## src/rtl/rx_stream_arbiter.sv

```systemverilog
`default_nettype none
// +--------------------------------------------------------------------------+
// | rx_stream_arbiter: burst-limited round-robin merge of four FWFT receiver  |
// | streams into one tagged 32-bit word stream with a registered output.     |
// | Revision 1.0                                                             |
// +--------------------------------------------------------------------------+
module rx_stream_arbiter #(
    parameter int N_CH      = 4,
    parameter int IN_WIDTH  = 30,
    parameter int MAX_BURST = 4
) (
    input  logic                     BUS_CLK,
    input  logic                     BUS_RSTB,
    input  logic [N_CH-1:0]          CH_EN,
    input  logic [N_CH-1:0]          CH_EMPTY,
    input  logic [N_CH*IN_WIDTH-1:0] CH_DATA,
    output logic [N_CH-1:0]          CH_READ,
    input  logic                     ARB_READY_OUT,
    output logic                     ARB_WRITE_OUT,
    output logic [31:0]              ARB_DATA_OUT
);

    localparam logic [7:0] C_MAX_BURST = 8'(MAX_BURST);

    typedef enum logic [0:0] {
        ST_IDLE   = 1'b0,
        ST_LOCKED = 1'b1
    } state_t;

    state_t      state_q;
    logic [1:0]  grant_q;
    logic [1:0]  ptr_q;
    logic [7:0]  cnt_q;
    logic        valid_q;
    logic [31:0] data_q;

    logic [N_CH-1:0]     w_elig;
    logic                w_load_opp;
    logic                w_stay;
    logic [1:0]          w_scan_base;
    logic [1:0]          w_scan_sel;
    logic                w_found;
    logic [1:0]          w_sel;
    logic                w_load;
    logic [IN_WIDTH-1:0] w_sel_data;

    assign w_elig     = CH_EN & ~CH_EMPTY;
    assign w_load_opp = !valid_q || ARB_READY_OUT;

    assign w_stay = (state_q == ST_LOCKED) && w_elig[grant_q] && (cnt_q < C_MAX_BURST);

    // Leaving a lock restarts the scan just past the granted channel in the same cycle.
    assign w_scan_base = (state_q == ST_LOCKED) ? (grant_q + 2'd1) : ptr_q;

    always_comb begin
        logic [1:0] idx;
        idx        = w_scan_base;
        w_found    = 1'b0;
        w_scan_sel = w_scan_base;
        for (int k = 0; k < N_CH; k++) begin
            idx = w_scan_base + 2'(k);
            if (!w_found && w_elig[idx]) begin
                w_found    = 1'b1;
                w_scan_sel = idx;
            end
        end
    end

    assign w_sel      = w_stay ? grant_q : w_scan_sel;
    assign w_load     = BUS_RSTB && w_load_opp && (w_stay || w_found);
    assign w_sel_data = CH_DATA[w_sel*IN_WIDTH +: IN_WIDTH];

    always_comb begin
        CH_READ = '0;
        for (int i = 0; i < N_CH; i++) begin
            CH_READ[i] = w_load && (w_sel == 2'(i));
        end
    end

    always_ff @(posedge BUS_CLK or negedge BUS_RSTB) begin
        if (!BUS_RSTB) begin
            state_q <= ST_IDLE;
            grant_q <= 2'd0;
            ptr_q   <= 2'd0;
            cnt_q   <= 8'd0;
            valid_q <= 1'b0;
            data_q  <= 32'h0;
        end else begin
            if (w_load_opp) begin
                if (w_stay) begin
                    cnt_q <= cnt_q + 8'd1;
                end else if (w_found) begin
                    state_q <= ST_LOCKED;
                    grant_q <= w_scan_sel;
                    cnt_q   <= 8'd1;
                    ptr_q   <= w_scan_base;
                end else begin
                    state_q <= ST_IDLE;
                    ptr_q   <= w_scan_base;
                end
            end
            // A consume without a reload drops valid but keeps the last data word.
            if (w_load) begin
                valid_q <= 1'b1;
                data_q  <= {w_sel, w_sel_data};
            end else if (ARB_READY_OUT) begin
                valid_q <= 1'b0;
            end
        end
    end

    assign ARB_WRITE_OUT = valid_q;
    assign ARB_DATA_OUT  = data_q;

endmodule
`default_nettype wire
```

## config.mk

```make
export PLATFORM = ihp-sg13g2
export DESIGN_NAME = rx_stream_arbiter
export DESIGN_NICKNAME = d
export VERILOG_FILES = /design/src/rtl/rx_stream_arbiter.sv
export SDC_FILE = /design/constraint.sdc
export NUM_CORES = 1
export LEC_CHECK = 0
export BUFFER_PORTS_ARGS = -buffer_cell sg13g2_buf_2
export CAP_MARGIN = 20
export CORE_MARGIN = 20
export CORE_UTILIZATION = 40
export DETAILED_ROUTE_END_ITERATION = 16
export PLACE_DENSITY = 0.75
export SYNTH_ARGS = -nofsm -noshare
export SYNTH_HDL_FRONTEND = slang
export SYNTH_SLANG_ARGS = --single-unit
```

## constraint.sdc

```tcl
create_clock -name BUS_CLK -period 1.7 [get_ports BUS_CLK]
set_input_delay 0.17 -clock BUS_CLK [delete_from_list [all_inputs] [get_ports BUS_CLK]]
set_output_delay 0.17 -clock BUS_CLK [all_outputs]
set_load 0.1 [all_outputs]
```

# == After elaboration in Yosys (flattened, before gate mapping) ==
# Index checks and enable logic that the tools add are counted.
# word_totals
regBits,46
input_bits,131
out_inout_bits,37
elab_cells,72
# classes
add_sub_neg,5
n_mul,1
order_cmp,6
n_eq_ne,3
n_shift,1
n_mux,24
bitwise,3
reduce_logical,23
# ops
op,count
$shiftx A120 B8 Y30,1
$mux W8,2
$lt A2 B3 Y1 const B,5
$mux W1,12
$logic_and A1 B1 Y1,11
$bmux W1 S2,5
$mux W2,5
$add A8 B1 Y8 const B,1
$lt A8 B3 Y1 const B,1
$mul A2 B4 Y6 const B,1
$add A2 B1 Y2 const B,2
$add A2 B2 Y2 const B,2
$and A4 B4 Y4,1
$eq A2 B2 Y1 const B,2
$logic_not A1 Y1,4
$not A4 Y4,1
$reduce_and A2 Y1,2
$reduce_bool A2 Y1,2
$reduce_and A3 Y1,1
$eq A2 B1 Y1 const B,1
$logic_not A2 Y1,1
$logic_or A1 B1 Y1,2
$not A1 Y1,1

# == Longest topological paths before layout ==
# depth
depth_word,17
mapped_depth,11
ltp_nobuf,7

# == Least setup slack after synthesis ==
# OpenSTA, ideal clock, no wires.
# synth_path
path_kind,register to output
startpoint,register grant_q[1]
endpoint,output port CH_READ[2]
t_arrival_ns,2.060
required_ns,1.530
setup_slack_ns,-0.530
stages_incl_launch_ff,11
path_buffers,5
cell_sequence,dfrbpq_1 -> buf_8 -> or2_1 -> o21ai_1 -> buf_1 -> nor2b_1 -> or2_1 -> buf_8 -> buf_16 -> buf_4 -> nor3_1
# synth_between
elab_chain_len,17
word_cells_on_any_way,35
classes_between,add/sub (4); eq/ne (1); mux (19); reduce/logical (11)
# synth_lines
item,line,source
start: declaration,31,logic [1:0] grant_q;
start signal: assignment,94,grant_q <= w_scan_sel;
branches (longest 16 deep; another with $add A2 B1 Y2),-,
$logic_and A1 B1 Y1 (*),76,CH_READ[i] = w_load && (w_sel == 2'(i));
end: declaration,17,"output logic [N_CH-1:0] CH_READ,"
# Mark *: on every way between the ends. The select of a mux whose other input is x is not followed.

# == Final worst setup path ==
# layout_path
startpoint,register grant_q[0]
endpoint,output port CH_READ[3]
# Same word-level chain as after synthesis.

==> reports/results.ini <==
[placed_design]
place_area_mm2=0.00711
gp_congestion=0.627
pre_cts_ws_ps=16.6
place_hpwl_um=13200
io_buffers=167

[setup_path]
worstPathRequired_ps=1530
crit_arrival_ps=1600
critical-path-max-stage-delay_ps=230
startpoint_type=register
path_class=register to primary output
crit_path_frequent_cell=nor3_2
crit_path_top_delay_cell=a221oi_1
end_kind=primary output
crit_family=compound AO/OA/AOI/OAI gates
crit_chain=xor2_1 -> buf_1 -> nor3_2 -> o21ai_1 -> a221oi_1 -> a21oi_1 -> buf_8 -> nor3_2 -> buf_16
critical_path.max_fanout=6
worst-path-buf-inv=3

[floorplan]
rows=29
io_pins=168
start_util_pct=42.1
die_h_um=155
dieArea_mm2=0.0239
tap_cells=0
core_mm2=0.0125
die_x_um=155

[clock_network]
clockRootBuffer=buf_4
path_clk_slew_ps=50
insertion_delay_ps=220
max-clock-path-buffers=2
htreeDepth=3
cts_tree=built
cts.sinks=41
numCtsBuffers=9
ctsHoldBuffers=0

[synth]
synth_area_mm2=0.00527
synth_top_area_cell=dfrbpq_1
synth_area_leaders=dfrbpq_1 (38%), mux4_1 (15%), mux2_1 (9.0%)
yosysWarnings=1
synth_cells=289
syn-num-nets=420
ys.flop_type=dfrbpq_1
yosysUniqueCellTypes=29
ys_seq_elements=41
ys_seq_area_share_pct=38.1
avgSynthCellArea_um2=18.2
synth_top_area_share_pct=38.1

[power]
swShare_pct=42.2
cellPowerDensity_mw_per_mm2=1030
p_int_w=0.00465
p_sw_w=0.00340
power_w=0.00804
vdd_ir_drop_max_mv=15.8
sequentialPowerShare_pct=26.5
p_leak_nw=361
pwr-share-clk_pct=5.5
combPwrFrac_pct=68.0

[finish]
nets=652
fin_area_mm2=0.00779
drive_above_1_share_pct=43.3
area_delta_synth_final_pct=47.8
num_antenna_cells=0

[global_route]
grt.overflow.total=0
antenna_found_initial=0
grt_pass1_vias=3167
grt_start_max_net_pins=9
grt_pass1_wl_um=22700
grtUsageTotal_pct=8.58

[timing]
slew_viol_final=0
fin_crit_sh_pct=104
worstMarginPinSlew_ps=241
setup_viol=12
fin_tns_setup_ps=-603
max_clock_freq_ghz=0.565
skew_ps=6.34
drv_fanout=0
hold_viol=0
min_period_ps=1770
max_slew_margin_pct=90.4
rsz0062_at_grt=yes
fin_ws_ps=-69.3

[routing]
vias=3156
route.metal3.wl_um=7820
first_pass_iters=4
wl_um=16000
ant_nets=0
wl_per_cell_um=30.4
wl_metal4_um=568
drc=0
wl_metal2_um=7540
routed_via_density=6.00
drt-initial-drc-count=262

[min_path]
min-delay-path-class=primary input to register

[outcome]
outcome=finished, violations left
violations=negative setup slack

[flow_run]
maxCapViolations=0

-- area by class of cell --
| class | instances | area, um2 |
|---|---|---|
| clock inverters | 7 | 38.1 |
| flip-flops and latches | 41 | 2010 |
| inverters | 11 | 59.9 |
| clock buffers | 9 | 131 |
| repair buffers | 246 | 2540 |
| multi-input cells | 212 | 3010 |
| fillers | 638 | 4740 |
-- cells in the final DEF, fill, tap and decap left out, drive strengths merged --
| master | synthesis | routed |
|---|---|---|
| and2 | 8 | 8 |
| buf | 25 | 255 |
| nand2 | 12 | 12 |
| and3 | 10 | 10 |
| a21o | 1 | 1 |
| mux4 | 21 | 21 |
| a21oi | 8 | 8 |
| xor2 | 1 | 1 |
| nor4 | 9 | 9 |
| inv | 11 | 18 |
| nand2b | 7 | 7 |
| mux2 | 26 | 26 |
| nand4 | 1 | 1 |
| dfrbpq | 41 | 41 |
| or2 | 3 | 3 |
| o21ai | 21 | 21 |
| nor2b | 16 | 16 |
| nor3 | 22 | 22 |
| a221oi | 12 | 12 |
| nand3 | 1 | 1 |
| nand3b | 4 | 4 |
| a22oi | 11 | 11 |
| nor2 | 18 | 18 |
-- repair_timing --
item	in CTS	in global routing
endpoints found under the setup margin	4	33
setup buffers	18	14
pin swaps	9	19
resized for setup	11	33
-- per-layer routing --
metal	share of wire (%)	GRT usage (%)	up-vias
Metal1	-	-	1600
Metal2	47	19.8	1440
Metal3	49	15.1	111
Metal4	3.6	0	5
Metal5	0.24	0	-
-- worst register-to-register path, delay by kind of cell, from the launching register on --
family / cells / stage delay, ps
flops: 1 / 220
mux: 2 / 350
compound gates: 2 / 380
simple gates: 3 / 340
buf+inv: 3 / 350
-- power groups by stage --
stage               clock (W)  sequential, W  combinational [W]
floorplan                   0        0.00340            0.00258
global placement            0        0.00212            0.00478
detailed placement          0        0.00214            0.00483
CTS                  0.000450        0.00212            0.00506
global route         0.000491        0.00217            0.00571
finish               0.000442        0.00213            0.00547
-- per-stage QoR --
step / std cells / hold slack (ps) / utilization, %
after global routing: 526 / 154 / 62.2
after CTS: 515 / 160 / 59.7
final: 526 / 166 / 62.2
after global placement: 481 / 272 / 56.8
after floorplan: 289 / 262 / -
after detailed placement: 481 / 276 / 56.8
-- final timing paths --
path | endpoint | slack (ps) | start | cells after the start
worst min-delay path | ARB_WRITE_OUT | 170 | ARB_READY_OUT | 3
max in group asynchronous | ARB_DATA_OUT[8] | 860 | BUS_RSTB | 4
worst max register to register | ARB_DATA_OUT[4] | -60 | grant_q[0] | 10
min in group asynchronous | ARB_DATA_OUT[9] | 340 | BUS_RSTB | 2
worst min register to register | ARB_DATA_OUT[30] | 290 | ARB_DATA_OUT[30] | 2
worst max-delay path | CH_READ[3] | -70 | grant_q[0] | 9
-- state kept, by name (all words and copies together) (netlist names) --
signal	cells
ARB_DATA_OUT	32
grant_q	2
ptr_q	2
state_q	1
ARB_WRITE_OUT	1
cnt_q	3
-- kinds of logic after synthesis --
family	after synthesis	synth area share, %
AO/OA/AOI/OAI	53	10.8
XOR/XNOR	1	0.276
buffers and inverters	36	7.06
flip-flops	41	38.1
multiplexers	47	24.1
AND/OR/NAND/NOR	111	19.6
-- synthesized netlist by cell type (all sizes together), types with 11 or more instances --
library cell and count:
buf 25, a22oi 11, nor2b 16, mux2 26, nor2 18, nand2 12
inv 11, nor3 22, o21ai 21, mux4 21, a221oi 12, dfrbpq 41
Note: power is estimated with default switching activity, not from simulation.
